File: src/rtl/switch_reader_pkg.sv
// Shared constants and debounce FSM encoding for the switch reader.
package switch_reader_pkg;
    localparam int DB_COUNT_DEF = 50000;
    localparam int CNT_W        = 16;

    typedef enum logic {
        DB_IDLE     = 1'b0,
        DB_COUNTING = 1'b1
    } db_state_t;
endpackage

File: src/rtl/switch_debounce_bit.sv
// One switch: two-flop synchronizer feeding an IDLE/COUNTING debounce FSM.
module switch_debounce_bit
    import switch_reader_pkg::*;
#(
    parameter int DB_COUNT = DB_COUNT_DEF
) (
    input  logic i_clk,
    input  logic i_rst,
    input  logic i_sw,
    output logic o_stable
);
    localparam logic [CNT_W-1:0] LAST = CNT_W'(DB_COUNT - 1);

    logic             r_sync1, r_sync2, r_stable, w_stable_nxt;
    db_state_t        r_state, w_state_nxt;
    logic [CNT_W-1:0] r_cnt, w_cnt_nxt;

    always_ff @(posedge i_clk or posedge i_rst) begin
        if (i_rst) begin
            r_sync1  <= 1'b0;
            r_sync2  <= 1'b0;
            r_stable <= 1'b0;
            r_state  <= DB_IDLE;
            r_cnt    <= '0;
        end else begin
            r_sync1  <= i_sw;
            r_sync2  <= r_sync1;
            r_stable <= w_stable_nxt;
            r_state  <= w_state_nxt;
            r_cnt    <= w_cnt_nxt;
        end
    end

    always_comb begin
        w_state_nxt  = r_state;
        w_cnt_nxt    = r_cnt;
        w_stable_nxt = r_stable;
        case (r_state)
            DB_IDLE: begin
                w_cnt_nxt = '0;
                if (r_sync2 != r_stable) begin
                    w_state_nxt = DB_COUNTING;
                    w_cnt_nxt   = CNT_W'(1);
                end
            end
            DB_COUNTING: begin
                if (r_sync2 == r_stable) begin
                    // glitch: drop the partial count, keep the old level
                    w_state_nxt = DB_IDLE;
                    w_cnt_nxt   = '0;
                end else if (r_cnt == LAST) begin
                    w_stable_nxt = r_sync2;
                    w_state_nxt  = DB_IDLE;
                    w_cnt_nxt    = '0;
                end else begin
                    w_cnt_nxt = r_cnt + CNT_W'(1);
                end
            end
            default: begin
                w_state_nxt = DB_IDLE;
                w_cnt_nxt   = '0;
            end
        endcase
    end

    assign o_stable = r_stable;
endmodule

File: src/rtl/switch_reader.sv
// Debounced switch bank with edge pulses, sticky change flags, irq and a read port.
module switch_reader
    import switch_reader_pkg::*;
#(
    parameter int NUM_SW   = 4,
    parameter int DB_COUNT = DB_COUNT_DEF
) (
    input  logic                clk,
    input  logic                rst,
    input  logic [NUM_SW-1:0]   switches,
    output logic [NUM_SW-1:0]   sw_state,
    output logic [NUM_SW-1:0]   sw_rise,
    output logic [NUM_SW-1:0]   sw_fall,
    output logic                irq,
    input  logic                rd_req,
    output logic                rd_valid,
    output logic [2*NUM_SW-1:0] rd_data
);
    logic [NUM_SW-1:0]   w_stable, w_edge, w_clr, w_chg_nxt;
    logic [NUM_SW-1:0]   r_sw_state, r_rise, r_fall, r_changed;
    logic                r_irq, r_rd_valid;
    logic [2*NUM_SW-1:0] r_rd_data;

    for (genvar g = 0; g < NUM_SW; g++) begin : g_bit
        switch_debounce_bit #(.DB_COUNT(DB_COUNT)) u_db (
            .i_clk    (clk),
            .i_rst    (rst),
            .i_sw     (switches[g]),
            .o_stable (w_stable[g])
        );
    end

    // A read clears only what it reports; a fresh edge in the same cycle is kept.
    assign w_edge    = w_stable ^ r_sw_state;
    assign w_clr     = rd_req ? r_changed : '0;
    assign w_chg_nxt = (r_changed & ~w_clr) | w_edge;

    always_ff @(posedge clk or posedge rst) begin
        if (rst) begin
            r_sw_state <= '0;
            r_rise     <= '0;
            r_fall     <= '0;
            r_changed  <= '0;
            r_irq      <= 1'b0;
            r_rd_valid <= 1'b0;
            r_rd_data  <= '0;
        end else begin
            r_sw_state <= w_stable;
            r_rise     <= w_stable & ~r_sw_state;
            r_fall     <= ~w_stable & r_sw_state;
            r_changed  <= w_chg_nxt;
            r_irq      <= |w_chg_nxt;
            r_rd_valid <= rd_req;
            if (rd_req)
                r_rd_data <= {r_changed, r_sw_state};
        end
    end

    assign sw_state = r_sw_state;
    assign sw_rise  = r_rise;
    assign sw_fall  = r_fall;
    assign irq      = r_irq;
    assign rd_valid = r_rd_valid;
    assign rd_data  = r_rd_data;
endmodule

File: config.mk
export PLATFORM = asap7
export DESIGN_NAME = switch_reader
export DESIGN_NICKNAME = d
export VERILOG_FILES = /design/src/rtl/switch_reader_pkg.sv /design/src/rtl/switch_debounce_bit.sv /design/src/rtl/switch_reader.sv
export SDC_FILE = /design/constraint.sdc
export NUM_CORES = 1
export LEC_CHECK = 0
export ABC_AREA = 1
export BUFFER_PORTS_ARGS = -buffer_cell BUFx2_ASAP7_75t_R
export CELL_PAD_IN_SITES_DETAIL_PLACEMENT = 0
export CELL_PAD_IN_SITES_GLOBAL_PLACEMENT = 1
export CORE_MARGIN = 1.2
export CORE_UTILIZATION = 45
export CORNER = BC
export DETAILED_ROUTE_END_ITERATION = 6
export PLACE_DENSITY_LB_ADDON = 0.1
export SLEW_MARGIN = 5
export SYNTH_ARGS = -nofsm -noshare
export SYNTH_HDL_FRONTEND = slang
export SYNTH_SLANG_ARGS = --single-unit
File: constraint.sdc
# times in ps, capacitances in fF
create_clock -name clk -period 216 [get_ports clk]
set_clock_uncertainty 5 [all_clocks]
set_input_delay 21.6 -clock clk [delete_from_list [all_inputs] [get_ports clk]]
set_output_delay 21.6 -clock clk [all_outputs]
set_load 0.5 [all_outputs]
Yosys cells after proc, flatten, opt, wreduce, memory -nomap -nowiden:

Index checks and enable logic that the tools add are counted.
Widths: inputs -> output; s select.

* add/subtract/negate cells: 4
* equality and inequality tests: 12
* reductions and logical operators: 5
* bitwise logic cells: 16
* multiplexer cells: 33

Operators by type and width (number)
* $mux 16: 8
* $pmux 16 s2: 4
* $add 16x1->16 const B: 4
* $eq 16x16->1 const B: 4
* $mux 1: 16
* $and 4x4->4: 3
* $not 4->4: 3
* $reduce_and 3->1: 4
* $not 1->1: 8
* $pmux 1 s2: 4
* $eq 1x1->1: 4
* $mux 4: 1
* $ne 1x1->1: 4
* $or 4x4->4: 1
* $reduce_or 4->1: 1
* $xor 4x4->4: 1

* output and inout port bits: 22
* word-level logic and storage cells: 97
* input port bits: 7
* bits in registers: 106

Depth between registers and ports, before layout:

Gate-level depths: netlist of the first run.

* depth after elaboration: 5
* gate-level depth with buffers: 8
* gate-level depth less buffers: 8

Modules after synthesis:

From an unflattened synthesis of the first run, not the netlist that was laid out.

* cell total of the unflattened synthesis: 624
* area, all modules: 87.611 um2

Modules (own cells, without submodules)
* switch_debounce_bit: seq. area each 7.582 um2, area each 17.919 um2, instances 4, cells an instance 132
* switch_reader: seq. area each 9.856 um2, area each 15.936 um2, instances 1, cells an instance 96

Worst setup path before layout of the first run:

Ideal clock, no wire load.

* kind: flip-flop to flip-flop
* start: reg g_bit[0].u_db.r_cnt[0]
* end: reg g_bit[0].u_db.r_cnt[13]
* cell stages (with the launch flop): 8
* path buffers: 1
* slack: 16.6 ps
* arrival: 179.3 ps
* path through: DFFASRHQNx1 -> NOR2x2 -> NAND2x2 -> NOR2x2 -> INVx3 -> OAI21x1 -> BUFx6f -> AOI21x1

* cells in the longest elaborated chain, start to end: 4
* elaborated cells on any way between the ends: 5
* those cells by class: 1 x add/sub; 1 x eq/ne; 3 x mux

Ends and longest elaborated chain
* start: declaration: line switch_debounce_bit.sv:16 `logic [CNT_W-1:0] r_cnt, w_cnt_nxt;`
* start signal: assignment: line switch_debounce_bit.sv:30 `r_cnt <= w_cnt_nxt;`
* $add 16x1->16 or $eq 16x16->1 (tied branches): line switch_debounce_bit.sv:56, switch_debounce_bit.sv:51
* $mux 16 *: line switch_debounce_bit.sv:51 `end else if (r_cnt == LAST) begin`
* $mux 16 *: line switch_debounce_bit.sv:47 `if (r_sync2 == r_stable) begin`
* $pmux 16 s2 *: line switch_debounce_bit.sv:38 `case (r_state)`
* net g_bit[0].u_db.w_cnt_nxt[13]: line switch_debounce_bit.sv:16

Mark *: on every way through the listed nets, which the timed path passes. The rest lies on a longest branch.
A chain may end at the register's enable or synchronous reset.

Worst setup path after layout of the first run:

* start: reg g_bit[3].u_db.r_cnt[0]
* end: reg g_bit[3].u_db.r_cnt[13]

* cells in the longest elaborated chain, start to end: 4
* elaborated cells on any way between the ends: 5
* those cells by class: 1 x add/sub; 1 x eq/ne; 3 x mux

Ends and longest elaborated chain (line)
* start: declaration: switch_debounce_bit.sv:16
* start signal: assignment: switch_debounce_bit.sv:30
* $add 16x1->16 or $eq 16x16->1 (tied branches): switch_debounce_bit.sv:56, switch_debounce_bit.sv:51
* $mux 16 *: switch_debounce_bit.sv:51
* $mux 16 *: switch_debounce_bit.sv:47
* $pmux 16 s2 *: switch_debounce_bit.sv:38
* net g_bit[3].u_db.w_cnt_nxt[13]: switch_debounce_bit.sv:16

Marks and branches as above.

==> results of run 1 <==
-- power breakdown --
group / switching, uW / internal, uW
logic: 76.6 / 35.1
registers: 12.7 / 442
clock network: 253 / 143
total: 343 / 620
-- flip-flops by register name (all words and copies together), names as in the netlist --
register,cells
sw_state,4
g_bit.u_db.r_cnt,64
sw_rise,4
rd_data,8
g_bit.u_db.r_sync2,4
g_bit.u_db.r_state,4
irq,1
sw_fall,4
g_bit.u_db.r_sync1,4
rd_valid,1
r_changed,4
g_bit.u_db.o_stable,4
-- metal layers --
metal	wire (um)	up-vias	share of wire	track usage
M2	504	2765	0.41	0.1469
M6	0	0	0	0
M1	-	1901	-	-
M7	0	-	0	0
M5	20	0	0.016	0.01303
M4	76	22	0.061	0.02422
M3	636	128	0.51	0.1364
-- metrics by stage --
| step | cells | instance area (um^2) | hold WS [ps] |
|---|---|---|---|
| 6_report | 817 | 92.23 | 1.286 |
| 5_1_grt | 817 | 92.23 | 0.2245 |
| 4_1_cts | 817 | 92.23 | 0.4446 |
| 3_5_place_dp | 782 | 89.24 | 17.74 |
| 3_3_place_gp | 782 | 89.24 | 17.69 |
| 2_1_floorplan | 649 | 83.51 | 6.628 |
-- layout make-up --
cell class / instances / area, um^2
Clock inverter: 5 / 0.4374
Fill cell: 941 / 78.53
Clock buffer: 11 / 1.166
Timing Repair Buffer: 63 / 4.943
Multi-Input combinational cell: 332 / 33.74
Tie cell: 106 / 4.636
Inverter: 98 / 4.330
Sequential cell: 106 / 40.18
Tap cell: 96 / 2.799
-- timing repair --
| item | 4_1_cts | 5_1_grt |
|---|---|---|
| gates resized for setup | 0 | 0 |
| hold endpoints to repair | 28 | 0 |
| hold buffers | 19 | 0 |
| setup buffers | 0 | 0 |
| endpoints found under the setup margin | 0 | 0 |
-- critical path, delay by kind of cell, from the launching register on --
kind / cells / cell delay, ps
flops: 1 / 52
simple gates: 6 / 131
-- kinds of logic (layout without fill, tap and decap cells) --
group	Yosys count	in the layout
compound gates	71	71
buf+inv	105	177
flops	106	106
other cells	1	106
xor+xnor	15	15
simple gates	246	246
-- cell usage in the layout, fill, tap and decap left out, types with 20 or more instances in the layout --
cell and count:
DFFASRHQNx1 106, BUFx2 48, AND2x2 20, INVx1 96
OAI21x1 21, NAND2x1 64, TIEHIx1 106, AO21x1 24
NOR2x1 88, AND3x1 32
-- how the worst min path moves through the flow --
| stage | from | end | slack [ps] |
|---|---|---|---|
| 2_1_floorplan | switches[0] | g_bit[0].u_db.r_sync1 | 7 |
| 3_3_place_gp | switches[1] | g_bit[1].u_db.r_sync1 | 18 |
| 3_5_place_dp | switches[3] | g_bit[3].u_db.r_sync1 | 18 |
| 4_1_cts | rd_req | rd_valid | 0.4 |
| 5_1_grt | rd_req | rd_valid | 0.2 |
| 6_report | rd_req | rd_valid | 1 |
==> qor.yml, run 1 <==
status:
  outcome: "finished, final reports clean"
detailed_routing:
  viasPerCell: 5.895
  drt_iter0_drc: 80
  wirelength_um: 1238
  post_drt_wl_per_cell_um: 1.515
  route.vias.total: 4816
  dr.pass1.iters: 2
  postRouteAntennaNets: 0
  drc: 0
worst_setup_path:
  cp_slowest_cell: "DFFASRHQNx1"
  crit_type: "flip-flop to flip-flop"
  cp_max_fo: 6
  crit_chain: "NOR2x1 -> NAND2x2 -> NOR2x1 -> NAND3x1 -> NOR2x1 -> NOR3x1"
  crit_end: "g_bit[3].u_db.r_cnt[13]"
  startpoint: "g_bit[3].u_db.r_cnt[0]"
  slowest_delay_ps: 52
  critPathLaunchType: "flip-flop"
  reg2reg_depth: 6
  cp-end-kind: "flip-flop"
  cp.required_ps: 247
  reg2reg_slack_ps: 11
  crit_path_frequent_cell: "NOR2x1"
  r2r-end: "g_bit[3].u_db.r_cnt[13]"
  crit_arrival_ps: 236
  r2r_start: "g_bit[3].u_db.r_cnt[0]"
timing:
  rsz0062_at_grt: "no"
  hold_violations: 0
  layout_min_cycle_time_ps: 205.1
  fin_ws_ps: 10.88
  fmax_ghz: 4.875
  finalSetupViolCount: 0
  fin_tns_setup_ps: 0
  final-max-slew-violation-count: 0
  slew_headroom: 0.6848
  fin_crit_sh: 0.9496
  worstMarginPinSlew_ps: 100.9
clock_tree:
  cts.clk_slew.worst_paths_ps: 23
  cts_root_buf: "BUFx4"
  htreeDepth: 3
  tritoncts: "done"
  clock-sinks: 106
  cts_buffers: 9
  clock_path_buffers: 2
  clock_latency_ps: 51
placement:
  port_buffers: 28
  place_congestion: 0.5226
  place_ws_ps: 16.27
  hpwl_um: 935
floorplan:
  io_pins: 29
  die-area_um2: 244.6
  die_y_um: 15.64
  rows: 48
  core_um2: 170.8
  initial_core_util: 0.4621
  die_w_um: 15.64
global_routing:
  grt_pass1_wl_um: 2119
  overflow: 0
  track_usage: 0.06572
  grt_pass1_vias: 4709
  grt_max_degree: 35
finish:
  syn_to_final_growth_pct: 16.89
  fin_util: 0.5401
  drive_gt1_frac: 0.1886
  diodes: 0
  nets: 723
pwr:
  total_power_uw: 962.5
  static-leakage-power_uw: 0.03987
  ir_worst_vdd_mv: 5.102
  power_density_nw_per_um2: 10440
synth:
  synth_common_cells: "DFFASRHQNx1 (106), INVx1 (97), NOR2x1 (88)"
  synth-main-ff-cell: "DFFASRHQNx1"
  synth_seq_cells: 106
  synth_compound_area_frac: 0.09460
  synth_warnings: 1
  synth_largest_area_cell: "DFFASRHQNx1"
  synth_top_cell_area_share: 0.5092
  synth_xor_area_frac: 0.03067
  synth_area_leaders: "DFFASRHQNx1 (51%), NOR2x1 (9.8%), NAND2x1 (7.1%)"
  postSynth.asyncResetShare: 1.000
  synth_area_per_cell_um2: 0.1450
  yosysMostFrequentCell: "DFFASRHQNx1"
  synth-seq-area-share: 0.5092
  syn_inst: 544
  synth-simple-area-share: 0.3023
  yosys.area_share.adder: 0
  synth_comb_area_leader: "simple AND/OR/NAND/NOR gates"
  syn-cell-area_um2: 78.91
  yosysUniqueCellTypes: 26
job:
  drv_cap: 0
hold_path:
  min_path_type: "input port to flip-flop"
  hold_depth: 3
No activity file was read; power rests on OpenSTA's default activity.
==> run 2, diff against run 1 <==
Settings changed: REMOVE_ABC_BUFFERS set to 1.
==> qor.yml, run 2 (synthesis results as in run 1) <==
status:
  outcome: "finished, final reports clean"
worst_setup_path:
  reg2reg_depth: 7
  r2r_start: "g_bit[2].u_db.r_cnt[0]"
  r2r-end: "g_bit[2].u_db.r_cnt[12]"
  startpoint: "g_bit[2].u_db.r_cnt[0]"
  critPathLaunchType: "flip-flop"
  cp_max_fo: 7
  crit_type: "flip-flop to flip-flop"
  crit_arrival_ps: 234
  cp-end-kind: "flip-flop"
  reg2reg_slack_ps: 15
  cp.required_ps: 249
finish:
  largest-register: "g_bit.u_db.r_cnt"
  num-fill-cells: 938
  drive_gt1_frac: 0.1875
  mostFrequentLayoutCells: "DFFASRHQNx1 (106), TIEHIx1 (106), INVx1 (96), NOR2x1 (88), NAND2x1 (64)"
  diodes: 0
  nets: 722
  largest_register_ffs: 64
  syn_to_final_growth_pct: 17.28
global_routing:
  grt_pass1_wl_um: 2068
  grt_max_degree: 36
  overflow: 0
  track_usage: 0.06426
  grt_pass1_vias: 4475
timing:
  fin_crit_sh: 0.9320
  rsz0062_at_grt: "no"
  slew_headroom: 0.6586
  fmax_ghz: 4.967
  layout_min_cycle_time_ps: 201.3
  finalSetupViolCount: 0
  fin_ws_ps: 14.69
  hold_violations: 0
  final-max-slew-violation-count: 0
  worstMarginPinSlew_ps: 109.2
  timing.hold.ws_ps: 3.984
floorplan:
  initial_core_util: 0.4621
  die_y_um: 15.64
  die-area_um2: 244.6
  core_um2: 170.8
  rows: 48
  die_w_um: 15.64
  io_pins: 29
hold_path:
  min_to: "rd_valid"
  hold_depth: 3
  hold_path_startpoint: "rd_req"
  min_path_type: "input port to flip-flop"
clock_tree:
  tritoncts: "done"
  cts_root_buf: "BUFx4"
  clock-sinks: 106
  clock_path_buffers: 2
  clock_latency_ps: 50
  cts_buffers: 9
  htreeDepth: 3
  cts.clk_slew.worst_paths_ps: 23
placement:
  hpwl_um: 897.1
  place_ws_ps: 18.85
  place_congestion: 0.5472
  port_buffers: 28
detailed_routing:
  drt_iter0_drc: 91
  post_drt_wl_per_cell_um: 1.473
  viasPerCell: 5.779
  dr.pass1.iters: 4
  route.vias.total: 4716
  postRouteAntennaNets: 0
  wirelength_um: 1202
  drc: 0
job:
  drv_cap: 0
pwr:
  power_density_nw_per_um2: 11010
  static-leakage-power_uw: 0.04042
  ir_worst_vdd_mv: 4.429
run 2: layout make-up:
| type | instances | area (um^2) | share of cell area |
|---|---|---|---|
| Clock inverter | 2 | 0.1750 | 0.001891 |
| Sequential cell | 106 | 40.18 | 0.4342 |
| Timing Repair Buffer | 62 | 4.913 | 0.05310 |
| Clock buffer | 14 | 1.764 | 0.01906 |
| Tap cell | 96 | 2.799 | 0.03025 |
| Multi-Input combinational cell | 332 | 33.74 | 0.3646 |
| Inverter | 98 | 4.330 | 0.04679 |
| Tie cell | 106 | 4.636 | 0.05010 |
run 2: worst max-delay path: stages (launching register included):
cell and delay (ps):
DFFASRHQNx1 52, NOR2x1 19, NAND2x2 21, NOR2x2 19
NAND2x1 20, INVx1 20, NAND2x1 12, AND3x1 19
run 2: stage by stage:
| stage | utilization | instance area [um^2] | setup TNS, ps | instances | power, uW |
|---|---|---|---|---|---|
| 3_5_place_dp | 0.5225 | 89.22 | 0 | 781 | 571.5 |
| 5_1_grt | 0.5419 | 92.54 | 0 | 816 | 1057 |
| 6_report | 0.5419 | 92.54 | 0 | 816 | 1019 |
| 4_1_cts | 0.5419 | 92.54 | 0 | 816 | 1028 |
| 2_1_floorplan | - | 82.87 | -618.6 | 642 | 548.8 |
| 3_3_place_gp | 0.5225 | 89.22 | 0 | 781 | 570.7 |
run 2: per-layer routing:
metal / up-vias / global-route usage / routed length [um]
M5: 0 / 0.01319 / 17
M1: 1898 / - / -
M4: 20 / 0.02358 / 88
M7: - / 0 / 0
M6: 0 / 0 / 0
M2: 2631 / 0.1532 / 508
M3: 167 / 0.1254 / 588
run 2: what timing repair did:
item,4_1_cts,5_1_grt
setup buffers,0,0
gates resized for setup,0,0
hold buffers,19,0
setup endpoints to repair,0,0
endpoints found under the hold margin,31,0
run 2: where the power goes:
group	switching, uW	leakage [uW]	total, uW	internal (uW)
logic	76.0	0.0280	109	33.4
registers	12.6	0.0109	455	442
clock network	243	0.00159	455	212
total	332	0.0404	1020	687
run 2: how the worst max path moves through the flow:
stage,to,slack (ps),depth (start not counted)
after floorplan,g_bit[0].u_db.o_stable,-6,1
after global placement,g_bit[3].u_db.r_cnt[13],22,6
after detailed placement,g_bit[3].u_db.r_cnt[13],19,6
after CTS,g_bit[2].u_db.r_cnt[12],15,7
after global routing,g_bit[2].u_db.r_cnt[12],6,7
final,g_bit[2].u_db.r_cnt[12],15,7
==> run 3, diff against run 2 <==
Settings changed: CORE_ASPECT_RATIO set to 0.6.
==> qor.yml, run 3 (synthesis results as in run 1) <==
timing:
  fin_crit_sh: 0.9398
  rsz0062_at_grt: "no"
  hold_violations: 0
  fin_ws_ps: 13.01
  layout_min_cycle_time_ps: 203.0
  finalSetupViolCount: 0
  worstMarginPinSlew_ps: 78.43
  final-max-slew-violation-count: 0
  slew_headroom: 0.7549
  fmax_ghz: 4.926
finish:
  multi_input_area_um2: 33.74
  post-route-cell-area_um2: 91.97
  seq_area_um2: 40.18
  drive_gt1_frac: 0.1898
  num-fill-cells: 913
  largest-register: "g_bit.u_db.r_cnt"
  mostFrequentLayoutCells: "DFFASRHQNx1 (106), TIEHIx1 (106), INVx1 (96), NOR2x1 (88), NAND2x1 (64)"
  nets: 725
  syn_to_final_growth_pct: 16.56
  diodes: 0
  largest_register_ffs: 64
pwr:
  comb_power_share: 0.113
  seqPwrFrac: 0.458
  p_int_uw: 659.5
  p_clk_frac: 0.429
  ir_worst_vdd_mv: 3.529
  static-leakage-power_uw: 0.04043
  power_density_nw_per_um2: 10810
  p_sw_uw: 334.4
  swShare: 0.3364
global_routing:
  overflow: 0
  grt_pass1_vias: 4590
  grt_pass1_wl_um: 2169
  track_usage: 0.06644
  grt_max_degree: 34
worst_setup_path:
  cp_slowest_cell: "DFFASRHQNx1"
  critPathLaunchType: "flip-flop"
  crit_chain: "NOR2x1 -> NAND2x2 -> NOR2x1 -> NAND3x1 -> NOR2x1 -> NOR3x1"
  cp_max_fo: 6
  crit_type: "flip-flop to flip-flop"
  cp.required_ps: 247
  cp-end-kind: "flip-flop"
  crit_arrival_ps: 234
  cp_top_family: "simple AND/OR/NAND/NOR gates"
  slowest_delay_ps: 51
  worst-path-buf-inv: 0
  crit_path_frequent_cell: "NOR2x1"
floorplan:
  rows: 37
  die_w_um: 19.50
  die-area_um2: 246.7
  io_pins: 29
  initial_core_util: 0.4644
  core_um2: 169.9
  die_y_um: 12.66
clock_tree:
  clock_latency_ps: 51
  cts.clk_slew.worst_paths_ps: 22
  htreeDepth: 3
  clock_path_buffers: 2
  cts_root_buf: "BUFx4"
  postCtsHoldBufs: 20
  tritoncts: "done"
  clock-sinks: 106
  post_cts_resized: 0
  postCtsSetupBuffers: 0
  cts_buffers: 9
detailed_routing:
  route.vias.total: 4776
  wirelength_um: 1268
  post_drt_wl_per_cell_um: 1.593
  dr.pass1.iters: 2
  drc: 0
  viasPerCell: 6.000
  drt_iter0_drc: 106
  postRouteAntennaNets: 0
status:
  outcome: "finished, final reports clean"
placement:
  place_ws_ps: 17.03
  place_congestion: 0.5436
  hpwl_um: 931.3
  placed_cell_area_um2: 88.75
  port_buffers: 28
hold_path:
  min_path_type: "input port to flip-flop"
job:
  drv_cap: 0
run 3: cell count changes in the layout (fill, tap and decap cells not counted):
cell / change
BUFx3: +2
BUFx12: -2
BUFx8: +2
BUFx2: -1
INVx4: +1
run 3: worst min-delay path: cells and delay by family:
kind	cells	cell delay, ps
buffers and inverters	3	46
run 3: metal layers:
metal	wire, um	share of wire	GRT usage	up-vias
M7	0	0	0	-
M6	0	0	0	0
M5	21	0.017	0.01391	0
M4	77	0.061	0.02355	22
M3	573	0.45	0.1213	156
M2	596	0.47	0.1688	2694
M1	-	-	-	1904
run 3: stage by stage:
| step | hold WS, ps | utilization | std cells | TNS (ps) | power, uW |
|---|---|---|---|---|---|
| 2_1_floorplan | 6.628 | - | 642 | -618.6 | 548.8 |
| 3_3_place_gp | 17.66 | 0.5223 | 761 | 0 | 573.5 |
| 3_5_place_dp | 17.72 | 0.5223 | 761 | 0 | 574.2 |
| 4_1_cts | 1.490 | 0.5412 | 796 | 0 | 1004 |
| 5_1_grt | 0.3571 | 0.5412 | 796 | 0 | 1034 |
| 6_report | 2.955 | 0.5412 | 796 | 0 | 994.0 |
run 3: area by class of cell:
| cell class | instances | share of cell area |
|---|---|---|
| sequential | 106 | 0.4369 |
| inverter | 98 | 0.04708 |
| tap | 74 | 0.02346 |
| multi-input combinational | 332 | 0.3668 |
| clock buffer | 12 | 0.01633 |
| tie | 106 | 0.05041 |
| timing repair buffer | 65 | 0.05612 |
| clock inverter | 3 | 0.002854 |
run 3: power groups by stage:
stage / sequential [uW] / combinational, uW / clock (uW)
after floorplan: 469 / 79.9 / 0
after global placement: 469 / 104 / 0
after detailed placement: 469 / 105 / 0
after CTS: 455 / 113 / 436
after global routing: 456 / 121 / 457
final: 455 / 113 / 426
run 3: path summary, 6_finish.rpt:
kind / start / end / slack, ps / cells after the start
setup / recovery: g_bit[3].u_db.r_cnt[0] / g_bit[3].u_db.r_cnt[13] / 13 / 6
hold / removal: rd_req / rd_valid / 3 / 3
setup reg to reg: g_bit[3].u_db.r_cnt[0] / g_bit[3].u_db.r_cnt[13] / 13 / 6
hold reg to reg: g_bit[0].u_db.r_sync1 / g_bit[0].u_db.r_sync2 / 25 / 1
max in group asynchronous: rst / g_bit[1].u_db.r_cnt[15] / 163 / 5
min in group asynchronous: rst / r_changed[0] / 9 / 5
